<file path="src/rtl/pc_sequencer.sv">
// pc_sequencer: PC register, branch-target register and return-address stack for the multicycle datapath.
module pc_sequencer #(
   parameter logic [31:0] RESET_PC  = 32'h0000_0000,
   parameter int          RAS_DEPTH = 4
) (
   input  logic        clk,
   input  logic        rst,
   input  logic [2:0]  op,
   input  logic [31:0] off_sh,
   input  logic        br_cond,
   input  logic [25:0] jidx,
   output logic [31:0] pc,
   output logic [31:0] target,
   output logic        tgt_valid,
   output logic        taken,
   output logic        ras_empty,
   output logic        ras_full,
   output logic        err
);
   localparam int PW = $clog2(RAS_DEPTH) + 1;
   localparam logic [PW-1:0] FULL = PW'(RAS_DEPTH);
   localparam logic [2:0] OP_FETCH = 3'd1, OP_TGT = 3'd2, OP_BR = 3'd3,
                          OP_JMP = 3'd4, OP_CALL = 3'd5, OP_RET = 3'd6;
   typedef enum logic {EMPTY, VALID} state_t;
   state_t state, state_nx;
   logic [PW-1:0] ptr, ptr_nx;
   logic [31:0] ras [RAS_DEPTH];
   logic [31:0] pc_nx, target_nx, jpc;
   logic taken_nx, err_nx, push;
   assign tgt_valid = (state == VALID);
   assign jpc = {pc[31:28], jidx, 2'b00};
   always_comb begin
      state_nx  = state;
      pc_nx     = pc;
      target_nx = target;
      taken_nx  = 1'b0;
      err_nx    = err;
      ptr_nx    = ptr;
      push      = 1'b0;
      case (op)
         OP_FETCH: begin
            pc_nx    = pc + 32'd4;
            state_nx = EMPTY;
         end
         OP_TGT: begin
            target_nx = pc + off_sh;
            state_nx  = VALID;
         end
         OP_BR: begin
            state_nx = EMPTY;
            if (state == VALID) begin
               pc_nx    = br_cond ? target : pc;
               taken_nx = br_cond;
            end else
               err_nx = 1'b1;
         end
         OP_JMP: begin
            pc_nx    = jpc;
            taken_nx = 1'b1;
            state_nx = EMPTY;
         end
         OP_CALL: begin
            pc_nx    = jpc;
            taken_nx = 1'b1;
            state_nx = EMPTY;
            if (ptr == FULL)
               err_nx = 1'b1;
            else begin
               push   = 1'b1;
               ptr_nx = ptr + 1'b1;
            end
         end
         OP_RET: begin
            state_nx = EMPTY;
            if (ptr == '0)
               err_nx = 1'b1;
            else begin
               pc_nx    = ras[ptr[PW-2:0] - 1'b1];
               ptr_nx   = ptr - 1'b1;
               taken_nx = 1'b1;
            end
         end
         default: ;
      endcase
   end
   always_ff @(posedge clk) begin
      if (rst) begin
         state     <= EMPTY;
         pc        <= RESET_PC;
         target    <= '0;
         taken     <= 1'b0;
         err       <= 1'b0;
         ptr       <= '0;
         ras_empty <= 1'b1;
         ras_full  <= 1'b0;
      end else begin
         state     <= state_nx;
         pc        <= pc_nx;
         target    <= target_nx;
         taken     <= taken_nx;
         err       <= err_nx;
         ptr       <= ptr_nx;
         ras_empty <= (ptr_nx == '0);
         ras_full  <= (ptr_nx == FULL);
      end
   end
   always_ff @(posedge clk) begin
      if (!rst && push)
         ras[ptr[PW-2:0]] <= pc;
   end
endmodule
</file>
<file path="config.mk">
export PLATFORM = ihp-sg13g2
export DESIGN_NAME = pc_sequencer
export DESIGN_NICKNAME = d
export VERILOG_FILES = /design/src/rtl/pc_sequencer.sv
export SDC_FILE = /design/constraint.sdc
export NUM_CORES = 1
export LEC_CHECK = 0
export BUFFER_PORTS_ARGS = -buffer_cell sg13g2_buf_2
export CAP_MARGIN = 10
export CORE_MARGIN = 35
export CORE_UTILIZATION = 29
export CTS_BUF_LIST = sg13g2_buf_16
export DETAILED_ROUTE_END_ITERATION = 10
export PLACE_DENSITY = 0.52
export SETUP_SLACK_MARGIN = 0.15
export SYNTH_ARGS = -nofsm -noshare
export SYNTH_HDL_FRONTEND = slang
export SYNTH_SLANG_ARGS = --single-unit
</file>
<file path="constraint.sdc">
create_clock -name clk -period 2.8 [get_ports clk]
set_input_delay 0.56 -clock clk [delete_from_list [all_inputs] [get_ports clk]]
set_output_delay 0.56 -clock clk [all_outputs]
set_load 0.1 [all_outputs]
</file>
======== Word level (Yosys, flattened, before mapping) ========
Memories as Yosys holds them, arrays and structs flattened.
Cells that the tools add are included.
cells by class
  muxes and demuxes ....................... 19
  reduce and logical (&&, ||, !) cells .... 13
  bitwise logic cells ..................... 1
  $add $sub $neg .......................... 5
  equal/unequal tests ..................... 14
operators by type and width
  operator                                          number
  case mux 32 bit (4 select lines)                  1
  2-to-1 mux 32 bit                                 3
  adder 32 x 3 -> 32 bit, second input constant     1
  adder 32 bit                                      1
  == test 3 bit, second input constant              5
  inequality test 2 bit, second input constant      6
  2-to-1 mux 1 bit                                  9
  AND reduction 4 bit                               2
  == test 3 x 2 -> 1 bit, second input constant     2
  zero test 3 bit                                   2
  2-to-1 mux 3 bit                                  2
  case mux 1 bit (3 select lines)                   2
  case mux 3 bit (2 select lines)                   1
  nonzero test 3 bit                                2
  AND reduction 5 bit                               1
  OR reduction 5 bit                                1
  nonzero test 4 bit                                1
  adder 3 x 1 -> 3 bit, second input constant       1
  == test 3 x 1 -> 1 bit, second input constant     1
  subtractor 3 x 1 -> 3 bit, second input constant  1
  case mux 1 bit (2 select lines)                   1
  nonzero test 2 bit                                1
  OR reduction 2 bit                                1
  subtractor 2 x 1 -> 2 bit, second input constant  1
  other kinds (3)                                   3
storage, ports and cells
  RAM bits ................................ 128
  bits of input ports ..................... 64
  word-level logic and storage cells ...... 62
  output and inout port bits .............. 69
  register bits after elaboration ......... 72
  memories ................................ 1
memories
  name  depth  width  read ports  clocked after Yosys merged registers in  write ports  RTL line  source
  ras   4      32     1           0                                        1            27        logic [31:0] ras [RAS_DEPTH];

======== Longest topological paths before layout ========
Gate-level depths: netlist of the first run.
  depth in word-level cells ............... 6
  depth in mapped cells ................... 16
  gate-level depth less buffers ........... 12

======== Worst setup path after synthesis of the first run ========
No wires, ideal clock.
  path type ............................... register -> register
  start ................................... register pc[3]
  end ..................................... register pc[31]
  data arrival time ....................... 2.395 ns
  library setup time ...................... 0.124 ns
  setup slack ............................. 0.281 ns
  stages on the path, launching flop included .. 16
  clock period less this slack ............ 2.519 ns
  required time ........................... 2.676 ns
  buffers on the path ..................... 3
  cells stage by stage .................... dfrbpq_1 > and3_1 > buf_8 > nand4_1 > nor4_2 > and2_2 > and4_1 > buf_2 > and4_2 > and2_2 > buf_8 > nand3_1 > nor4_2 > a221oi_1 > or2_1 > a21oi_2
between the ends
  longest elaborated chain between the ends .. 2
RTL lines
  what                              RTL line  source
  start, declared                   12        output logic [31:0] pc,
  start signal, assigned            98        pc <= pc_nx;
  adder 32 x 3 -> 32 bit            42        pc_nx = pc + 32'd4;
  case mux 32 bit (4 select lines)  40        case (op)
No other way between the ends.
A chain may end at the register's enable or synchronous reset.

======== Final worst setup path of the first run ========
  start ................................... register pc[3]
  end ..................................... register pc[30]
Same word-level chain as after synthesis.

==> reports/metrics.yaml, run 1 <==
synth_largest_area_cell: "dfrbpq_1"
setup_violations: 0
netlist_top_cells_count: "200 x dfrbpq_1, 128 x mux2_1, 119 x nand2_1"
worst_slew_slack_as_a_fraction_of_its_limit_pct: 79.0
floorplan.die.height_um: 341
drc: 0
cpMostUsedCell: "and2_2"
synth_cell_type_count: 35
compound_gate_fraction_of_synth_area_pct: 14.0
ys.warnings.count: 1
setup_tns_ns: 0
failing_checks: "fanout limit"
ys.flop_type: "dfrbpq_1"
total_power_consumption_uw: 8220
synth_to_layout_area_growth_pct: 23.3
fanout_violations: 1
ant_cells: 0
timing.max_cap.violations: 0
grt_max_degree: 17
boundaryPins: 133
final_max_slew_viol_count: 0
setup.reg_to_reg.worst_slack_ns: 0.32
post_cts_hold_buffer_count: 0
cp_num_cells: 13
synth-xor-area-share_pct: 4.30
worst_path_max_delay_cell: "dfrbpq_1"
first_pass_iters: 5
status: "finished, violations left"
drt-metal2-wl_um: 27100
synth_area_um2: 21300
cpPeakStageDelay_ns: 0.24
crit_fanout: 6
rows: 70
cts_tree: "built"
grtUsageTotal_pct: 5.95
worstPathCellList: "and3_1, nand4_1, buf_1, nor4_2, and2_2, and4_1, and4_2, and2_2, nand3_1, nor3_2, a221oi_1, o21ai_1, nor2b_1"
min_path_type: "flip-flop to flip-flop"
via_count_of_the_first_global_routing_pass: 10300
timing.setup.critical_path_class: "flip-flop to flip-flop"
hold_start: "err"
grt_antenna_before_repair: 0
input_output_buffers: 132
max_freq_mhz: 403
p_leak_uw: 2.96
grt_setup_unrepaired: "no"
sequential_to_total_area_share_from_yosys_stat_pct: 46.1
worst_setup_path_startpoint: "pc[3]"
number_of_nets_in_the_layout: 1670
cts_root_buffer: "buf_16"
timing.final.crit_period_ns: 2.48
post-dp-hpwl_um: 43400
worst_skew_pair.late_latency_ns: 0.30
routed_wire_length_per_instance_um: 33.5
top_family_by_delay_on_critical_path: "simple AND/OR/NAND/NOR gates"
finalWeightedCongestion: 0.507
vdd_ir_drop_max_mv: 4.79
cts.repair.resized: 0
pwr_density_cell_nw_per_um2: 314
cp-end-kind: "flip-flop"
setup.worst_path.start_class: "flip-flop"
global_route.overflow_total: 0
share_of_the_synthesized_area_in_the_top_cell_type_pct: 46.1
floorplan.initialDensity_pct: 29.7
cts.clk_slew.worst_paths_ns: 0.02
fraction_of_synthesized_area_in_multiplexers_pct: 16.7
buf_inv_on_cp: 1
num_tap_cells: 0
worst_r2r_path_depth: 13
die_width_um: 341
route.metal4.wl_um: 1350
routed-wl-metal3_um: 25600
worst_pin_slew_ns: 0.526
coreArea_um2: 71500
tritoncts_num_sinks: 200
post_route_cells_drive_above_1_share_pct: 12.5
synth-seq-cells: 200
synth_comb_area_leader: "multiplexers"
finalClockSkew_ns: 0.0128
crit_share_post_route_pct: 88.7
post_synth_inst_count: 1205
clock_path_buffers: 3
grt_pass1_wl_um: 79400
starting_drc_count_in_detailed_routing: 495
tritoncts.num_buffers: 49
r2r-end: "pc[30]"
hold_viol: 0
netlist_top_cells_area: "dfrbpq_1 46%, mux2_1 11%, mux4_1 5.7%, nand2_1 4.1%, o21ai_1 3.7%"
via_count: 9795
yosys.area_share.simple_pct: 13.4
area_enclosed_by_the_die_boundary_um2: 116000
worst_r2r_start: "pc[3]"
endpoint_arrival_time_on_the_critical_path_ns: 2.64
critical_path.endpoint: "pc[30]"
worst-endpoint-required_ns: 2.96
clock_tree.htree_level_count: 5
synthesis.area_per_instance_um2: 17.6
post-cts-setup-buffers: 0
post-synth-top-count-cell: "dfrbpq_1"
detail_route_antenna_nets: 0
vias_per_cell: 6.08
wirelength_um: 54000
-- cell usage in the layout, fill, tap and decap left out --
master	n
a21oi_1	78
nand3b_1	4
nor4_2	2
nor4_1	4
xor2_1	21
nor3_2	1
a21oi_2	4
buf_1	137
and3_1	6
and2_2	2
nand3_1	18
buf_2	140
nand4_1	6
mux2_1	128
or3_1	1
and4_2	1
nor2_1	88
mux4_1	32
nand2_1	119
nor2b_1	10
buf_4	2
nand2b_1	6
xnor2_1	42
or2_1	15
dfrbpq_1	200
a221oi_1	33
o21ai_1	87
and4_1	2
a22oi_1	69
tiehi	200
nor3_1	33
a21o_1	15
and2_1	24
inv_1	33
buf_16	49
-- logic make-up (layout without fill, tap and decap cells) --
| family | Yosys count | in the layout |
|---|---|---|
| and+or+nand+nor | 342 | 342 |
| AOI/OAI and AO/OA | 286 | 286 |
| DFF | 200 | 200 |
| muxes | 160 | 160 |
| buffers and inverters | 153 | 361 |
| xor gates and xnor gates | 63 | 63 |
| other | 1 | 200 |
-- worst min path at each step --
| stage | end | cells past startpoint |
|---|---|---|
| 6_report | err | 2 |
| 5_1_grt | ras[2][22] | 1 |
| 4_1_cts | err | 2 |
| 3_5_place_dp | err | 2 |
| 3_3_place_gp | target[9] | 2 |
| 2_1_floorplan | ras[0][0] | 1 |
-- worst reg2reg max path, delay by kind of cell, from the launching register on --
kind                   cells  stage delay [ns]
AO/OA/AOI/OAI              2             0.16
buffers and inverters      1             0.18
flip-flops                 1             0.24
AND/OR/NAND/NOR           10             1.77
-- metrics by stage --
stage,instances,util [%],setup WS [ns],instance area (um^2),hold WS (ns)
floorplan,1404,-,0.281,22700,0.299
global placement,1555,33.5,0.0953,24000,0.303
detailed placement,1555,33.5,0.0555,24000,0.306
CTS,1612,36.7,0.304,26200,0.313
global route,1612,36.7,0.162,26200,0.323
finish,1612,36.7,0.317,26200,0.308
-- registers in the layout, summed over array words and instances, names as in the netlist --
name	count
ras_empty	1
ras	128
err	1
ras_full	1
tgt_valid	1
taken	1
target	32
ptr	3
pc	32
-- final cells by class --
cell class	count	area, um^2
timing repair buffer	279	2290
inverter	25	136
tie	200	1450
clock buffer	49	2220
clock inverter	8	43.5
sequential	200	9800
fill	4579	45300
multi-input combinational	851	10300
-- metal layers --
metal | track usage (%) | vias to the layer above | share of wire, %
Metal1 | - | 5081 | -
Metal2 | 13.7 | 4491 | 50
Metal3 | 10.3 | 223 | 47
Metal4 | 0.107 | 0 | 2.5
Metal5 | 0 | - | 0
-- power by group --
part           internal [uW]  switching (uW)
Clock                   2540            1040
Sequential              3970            40.0
Combinational            210             411
Total                   6730            1490
No activity file was read; power rests on OpenSTA's default activity.
==> run 2: changes to the inputs <==
--- a/config.mk
+++ b/config.mk
@@ -11,7 +11,7 @@
 export CORE_UTILIZATION = 29
 export CTS_BUF_LIST = sg13g2_buf_16
 export DETAILED_ROUTE_END_ITERATION = 10
-export PLACE_DENSITY = 0.52
+export GPL_ROUTABILITY_DRIVEN = 0
 export SETUP_SLACK_MARGIN = 0.15
 export SYNTH_ARGS = -nofsm -noshare
 export SYNTH_HDL_FRONTEND = slang
==> run 2 against run 1 <==
  * The flow still finishes with violations (fanout limit)
  * Die area is the same
  * Power increased by 0.23%
  * First-iteration DRC count rose by 13%
  * Non-clock buffer count grew 4
  * Final cell count up 0.25%
  * Sequential cell count unchanged
  * Critical path type unchanged
  * Largest power group unchanged
==> reports/metrics.yaml, run 2 (synthesis gave the netlist of run 1 again) <==
status: "finished, violations left"  # unchanged
first_pass_iters: 5  # unchanged
grt_setup_unrepaired: "no"  # unchanged
post-place-cells: 1558  # was 1,555
cpMostUsedCell: "and2_2"  # unchanged
pwr_density_cell_nw_per_um2: 314  # about the same
combined_area_of_the_multi_input_logic_cells_um2: 10300  # unchanged
area_enclosed_by_the_die_boundary_um2: 116000  # unchanged
setup_violations: 0  # unchanged
finalClockSkew_ns: 0.00636  # was 0.0128 ns
crit_fanout: 8  # was 6
most-common-layout-cells: "200 x dfrbpq_1, 200 x tiehi, 141 x buf_2, 141 x buf_1, 128 x mux2_1"  # was 200 x dfrbpq_1, 200 x tiehi, 140 x buf_2
drc: 0  # unchanged
setup_tns_ns: 0  # unchanged
detail_route_antenna_nets: 0  # unchanged
max_freq_mhz: 398  # was 403 MHz
cts.repair.resized: 0  # unchanged
floorplan.die.height_um: 341  # unchanged
vias_per_cell: 6.19  # was 6.08
boundaryPins: 133  # unchanged
worst-endpoint-required_ns: 2.96  # about the same
cts_tree: "built"  # unchanged
tritoncts.num_buffers: 49  # unchanged
routed_wire_length_per_instance_um: 33.8  # was 33.5 um
post_cts_hold_buffer_count: 0  # unchanged
timing.setup.critical_path_class: "flip-flop to flip-flop"  # unchanged
endpoint_arrival_time_on_the_critical_path_ns: 2.68  # was 2.64 ns
input_output_buffers: 132  # unchanged
coreArea_um2: 71500  # unchanged
worst_path_max_delay_cell: "dfrbpq_1"  # unchanged
route.metal4.wl_um: 1460  # was 1350 um
cpPeakStageDelay_ns: 0.28  # was 0.24 ns
p_leak_uw: 2.97  # was 2.96 uW
grt_antenna_before_repair: 0  # unchanged
worstPathCellList: "and3_1, nand4_1, buf_2, nor4_2, and2_2, and4_1, and4_2, and2_2, nand3_1, buf_4, nor3_2, a221oi_1, o21ai_1, nor2b_1"  # was and3_1, nand4_1, buf_1, nor4_2, and2_2, and4_1, and4_2, and2_2, nand3_1, nor3_2, a221oi_1, o21ai_1, nor2b_1
grt_max_degree: 17  # unchanged
via_count: 10000  # was 9,795
worst_r2r_path_depth: 14  # was 13
ant_cells: 0  # unchanged
hold_viol: 0  # unchanged
failing_checks: "fanout limit"  # unchanged
worst_slew_slack_as_a_fraction_of_its_limit_pct: 82.3  # was 79.0%
timing.final.crit_period_ns: 2.51  # was 2.48 ns
clock_tree.htree_level_count: 5  # unchanged
fanout_violations: 1  # unchanged
rows: 70  # unchanged
floorplan.initialDensity_pct: 29.7  # unchanged
number_of_nets_in_the_layout: 1674  # was 1,670
cp-end-kind: "flip-flop"  # unchanged
layout.filler_cells: 4497  # was 4,579
num_tap_cells: 0  # unchanged
largest_register_ffs: 128  # unchanged
cts.clk_slew.worst_paths_ns: 0.02  # about the same
worst_pin_slew_ns: 0.444  # was 0.526 ns
starting_drc_count_in_detailed_routing: 560  # was 495
post_route_cells_drive_above_1_share_pct: 12.4  # was 12.5%
final_max_slew_viol_count: 0  # unchanged
die_width_um: 341  # unchanged
wirelength_um: 54700  # was 54,000 um
cp_num_cells: 14  # was 13
cts_root_buffer: "buf_16"  # unchanged
routed-wl-metal3_um: 25200  # was 25,600 um
clock_path_buffers: 3  # unchanged
setup.worst_path.start_class: "flip-flop"  # unchanged
buf_inv_on_cp: 2  # was 1
min_path_type: "flip-flop to flip-flop"  # unchanged
drt-metal2-wl_um: 28100  # was 27,100 um
crit_share_post_route_pct: 89.8  # was 88.7%
regArea_um2: 9800  # unchanged
global_route.overflow_total: 0  # unchanged
worst_hold_path.num_cells: 2  # unchanged
post-dp-hpwl_um: 43700  # was 43,400 um
post-cts-setup-buffers: 0  # unchanged
vdd_ir_drop_max_mv: 6.25  # was 4.79 mV
layout.cells.non_filler: 1616  # was 1,612
tritoncts_num_sinks: 200  # unchanged
worst_skew_pair.late_latency_ns: 0.29  # was 0.30 ns
synth_to_layout_area_growth_pct: 23.5  # was 23.3%
grtUsageTotal_pct: 6.00  # was 5.95%
grt_pass1_wl_um: 80100  # was 79,400 um
via_count_of_the_first_global_routing_pass: 10100  # was 10,300
timing.max_cap.violations: 0  # unchanged
top_family_by_delay_on_critical_path: "simple AND/OR/NAND/NOR gates"  # unchanged
## run 2: changes by cell type in the layout (fill, tap and decap cells not counted)
| cell | delta |
|---|---|
| buf_1 | +4 |
| buf_2 | +1 |
| buf_4 | -1 |
## run 2: worst register-to-register path: stages, from the launching register on
cell and delay (ns):
dfrbpq_1 0.28, and3_1 0.25, nand4_1 0.13, buf_2 0.14
nor4_2 0.22, and2_2 0.18, and4_1 0.22, and4_2 0.22
and2_2 0.15, nand3_1 0.09, buf_4 0.11, nor3_2 0.06
a221oi_1 0.06, o21ai_1 0.15, nor2b_1 0.13
## run 2: where the power goes
| group | internal, uW | total [uW] | switching, uW |
|---|---|---|---|
| clock | 2540 | 3600 | 1050 |
| sequential | 3970 | 4020 | 42.6 |
| combinational | 209 | 621 | 412 |
| total | 6730 | 8240 | 1510 |
## run 2: worst paths after layout
kind	from	to	slack, ns
worst max-delay path	pc[4]	pc[30]	0.29
worst min register to register	target[12]	target[12]	0.31
worst max register to register	pc[4]	pc[30]	0.29
worst min-delay path	target[12]	target[12]	0.31
## run 2: final cells by class
cell class	count	share of cell area (%)
Clock buffer	49	8.47
Clock inverter	8	0.166
Inverter	25	0.519
Multi-Input combinational cell	851	39.1
Sequential cell	200	37.3
Tie cell	200	5.53
Timing Repair Buffer	283	8.83
## run 2: per-layer routing
metal,track usage [%],share of wire [%],vias up
Metal2,14.2,51,4679
Metal3,10.1,46,236
Metal4,0.0715,2.7,0
Metal1,-,-,5094
Metal5,0,0,-
## run 2: metrics by stage
step | utilization, % | setup WS (ns) | area (um^2) | total power, uW | hold slack [ns]
6_report | 36.7 | 0.286 | 26200 | 8240 | 0.314
5_1_grt | 36.7 | 0.151 | 26200 | 8430 | 0.323
4_1_cts | 36.7 | 0.279 | 26200 | 8260 | 0.317
3_5_place_dp | 33.5 | 0.0177 | 24000 | 4660 | 0.309
3_3_place_gp | 33.5 | 0.127 | 24000 | 4650 | 0.303
2_1_floorplan | - | 0.281 | 22700 | 4480 | 0.299
==> run 3: changes to the inputs <==
--- a/config.mk
+++ b/config.mk
@@ -7,11 +7,14 @@
 export LEC_CHECK = 0
 export BUFFER_PORTS_ARGS = -buffer_cell sg13g2_buf_2
 export CAP_MARGIN = 10
+export CELL_PAD_IN_SITES_DETAIL_PLACEMENT = 0
+export CELL_PAD_IN_SITES_GLOBAL_PLACEMENT = 1
 export CORE_MARGIN = 35
 export CORE_UTILIZATION = 29
 export CTS_BUF_LIST = sg13g2_buf_16
 export DETAILED_ROUTE_END_ITERATION = 10
 export GPL_ROUTABILITY_DRIVEN = 0
+export PLACE_DENSITY_LB_ADDON = 0.1
 export SETUP_SLACK_MARGIN = 0.15
 export SYNTH_ARGS = -nofsm -noshare
 export SYNTH_HDL_FRONTEND = slang
==> run 3 against run 2 <==
  * The run still ends with fanout limit unresolved
  * Worst setup slack better by 0.059 ns
  * Largest power group unchanged
  * Maximum frequency is 2.4% higher
  * Utilization hardly changed
  * Combinational power is 1% higher
  * Sequential cell count unchanged
  * Global-route usage grew 0.28 points
  * Clock skew shrank 0.00083 ns
==> reports/metrics.yaml, run 3 (synthesis gave the netlist of run 1 again) <==
hold_viol: 0  # unchanged
preCtsSetupSlack_ns: -0.0457  # was 0.0177 ns
via_count_of_the_first_global_routing_pass: 10400  # was 10,100
cp-end-kind: "flip-flop"  # unchanged
setup_slack_ns: 0.345  # was 0.286 ns
status: "finished, violations left"  # unchanged
cell_internal_pwr_uw: 6730  # about the same
worst-endpoint-required_ns: 2.96  # about the same
clock_tree.htree_level_count: 5  # unchanged
grt_setup_unrepaired: "no"  # unchanged
finalClockSkew_ns: 0.00553  # was 0.00636 ns
cpPeakStageDelay_ns: 0.25  # was 0.28 ns
largest_register_ffs: 128  # unchanged
cts.repair.resized: 0  # unchanged
drc: 0  # unchanged
worst_pin_slew_ns: 0.635  # was 0.444 ns
tritoncts.num_buffers: 49  # unchanged
p_seq_share_pct: 48.6  # was 48.8%
tritoncts_num_sinks: 200  # unchanged
starting_drc_count_in_detailed_routing: 425  # was 560
p_leak_uw: 2.95  # was 2.97 uW
route.metal4.wl_um: 386  # was 1460 um
vdd_ir_drop_max_mv: 4.93  # was 6.25 mV
drt-metal2-wl_um: 29200  # was 28,100 um
ant_cells: 0  # unchanged
setup.worst_path.start_class: "flip-flop"  # unchanged
floorplan.initialDensity_pct: 29.7  # unchanged
worst_path_max_delay_cell: "dfrbpq_1"  # unchanged
global_route.overflow_total: 0  # unchanged
failing_checks: "fanout limit"  # unchanged
rows: 70  # unchanged
area_enclosed_by_the_die_boundary_um2: 116000  # unchanged
switching_share_pct: 18.5  # was 18.3%
routed_wire_length_per_instance_um: 35.1  # was 33.8 um
worst_setup_path_startpoint: "pc[6]"  # was pc[4]
total_power_consumption_uw: 8260  # was 8240 uW
dpl-instance-area_um2: 24000  # about the same
post-cts-setup-buffers: 0  # unchanged
finalInstanceArea_um2: 26300  # was 26,200 um^2
top_family_by_delay_on_critical_path: "simple AND/OR/NAND/NOR gates"  # unchanged
num_tap_cells: 0  # unchanged
cts_tree: "built"  # unchanged
grt_max_degree: 17  # unchanged
p_switching_uw: 1520  # was 1510 uW
hold_start: "target[9]"  # was target[12]
min_path_type: "flip-flop to flip-flop"  # unchanged
die_width_um: 341  # unchanged
final_max_slew_viol_count: 0  # unchanged
most-common-layout-cells: "200 x dfrbpq_1, 200 x tiehi, 140 x buf_2, 140 x buf_1, 128 x mux2_1"  # was 200 x dfrbpq_1, 200 x tiehi, 141 x buf_2, 141 x buf_1, 128 x mux2_1
cts_root_buffer: "buf_16"  # unchanged
crit_share_post_route_pct: 87.7  # was 89.8%
first_pass_iters: 4  # was 5
setup_violations: 0  # unchanged
via_count: 9617  # was 10,000
max_freq_mhz: 407  # was 398 MHz
post_cts_hold_buffer_count: 0  # unchanged
wirelength_um: 56700  # was 54,700 um
worstPathCellList: "and2_1, nand4_1, buf_1, nor4_2, and2_2, and4_1, and4_2, and2_2, nand3_1, nor4_2, a221oi_1, or2_1, a21oi_2"  # was and3_1, nand4_1, buf_2, nor4_2, and2_2, and4_1, and4_2, and2_2, nand3_1, buf_4, nor3_2, a221oi_1, o21ai_1, nor2b_1
coreArea_um2: 71500  # unchanged
grtUsageTotal_pct: 6.28  # was 6.00%
worst_r2r_path_depth: 13  # was 14
grt_antenna_before_repair: 0  # unchanged
input_output_buffers: 132  # unchanged
crit_fanout: 6  # was 8
clock_path_buffers: 3  # unchanged
grt_pass1_wl_um: 82300  # was 80,100 um
number_of_nets_in_the_layout: 1674  # unchanged
vias_per_cell: 5.95  # was 6.19
buf_inv_on_cp: 1  # was 2
worst_skew_pair.late_latency_ns: 0.29  # about the same
worst_hold_path.num_cells: 2  # unchanged
post_route_cells_drive_above_1_share_pct: 12.6  # was 12.4%
synth_to_layout_area_growth_pct: 23.6  # was 23.5%
detail_route_antenna_nets: 0  # unchanged
cts.clk_slew.worst_paths_ns: 0.02  # about the same
worst_slew_slack_as_a_fraction_of_its_limit_pct: 74.7  # was 82.3%
post-dp-hpwl_um: 44500  # was 43,700 um
core_util_final_pct: 36.7  # about the same
endpoint_arrival_time_on_the_critical_path_ns: 2.62  # was 2.68 ns
worst_r2r_start: "pc[6]"  # was pc[4]
pwr_density_cell_nw_per_um2: 314  # about the same
timing.max_cap.violations: 0  # unchanged
boundaryPins: 133  # unchanged
comb_power_share_pct: 7.6  # was 7.5%
cp_num_cells: 13  # was 14
timing.final.crit_period_ns: 2.46  # was 2.51 ns
timing.setup.critical_path_class: "flip-flop to flip-flop"  # unchanged
routed-wl-metal3_um: 27000  # was 25,200 um
clkPwrFrac_pct: 43.8  # was 43.7%
fanout_violations: 1  # unchanged
floorplan.die.height_um: 341  # unchanged
run 3: cell types whose count changed in the layout (fill, tap and decap cells not counted):
| cell | change |
|---|---|
| a21oi_1 | -1 |
| a21oi_2 | +1 |
| buf_1 | -1 |
| buf_2 | -1 |
| buf_4 | +1 |
| buf_8 | +1 |
run 3: layout make-up:
| cell class | count | area, um^2 |
|---|---|---|
| timing repair buffer | 283 | 2340 |
| multi-input combinational | 851 | 10300 |
| sequential | 200 | 9800 |
| clock buffer | 49 | 2220 |
| tie | 200 | 1450 |
| fill | 4595 | 45200 |
| inverter | 25 | 136 |
| clock inverter | 8 | 43.5 |
run 3: stage by stage:
step                      cells  setup TNS (ns)  hold slack [ns]
after floorplan            1404               0            0.299
after global placement     1559         -0.0132            0.299
after detailed placement   1559         -0.0457            0.303
after CTS                  1616               0            0.310
after global routing       1616               0            0.324
final                      1616               0            0.306
run 3: power by group through the flow:
stage	combinational (uW)	sequential (uW)	clock (uW)
finish	627	4010	3620
floorplan	333	4140	0
detailed placement	632	4040	0
global route	690	4020	3770
CTS	634	4020	3660
global placement	633	4040	0
run 3: routing by layer:
metal / vias to the layer above / GRT usage [%] / part of all wire, %
Metal1: 5092 / - / -
Metal2: 4448 / 14.2 / 52
Metal3: 77 / 11.2 / 48
Metal4: 0 / 0 / 0.68
Metal5: - / 0 / 0
run 3: final timing paths:
check              end  slack (ns)
max reg2reg     pc[31]        0.34
min          target[9]        0.31
max             pc[31]        0.34
min reg2reg  target[9]        0.31
run 3: worst min-delay path, delay by kind of cell (launching register included):
kind               cells  cell delay (ns)
DFF                    1             0.18
AOI/OAI and AO/OA      1             0.05
and+or+nand+nor        1             0.04
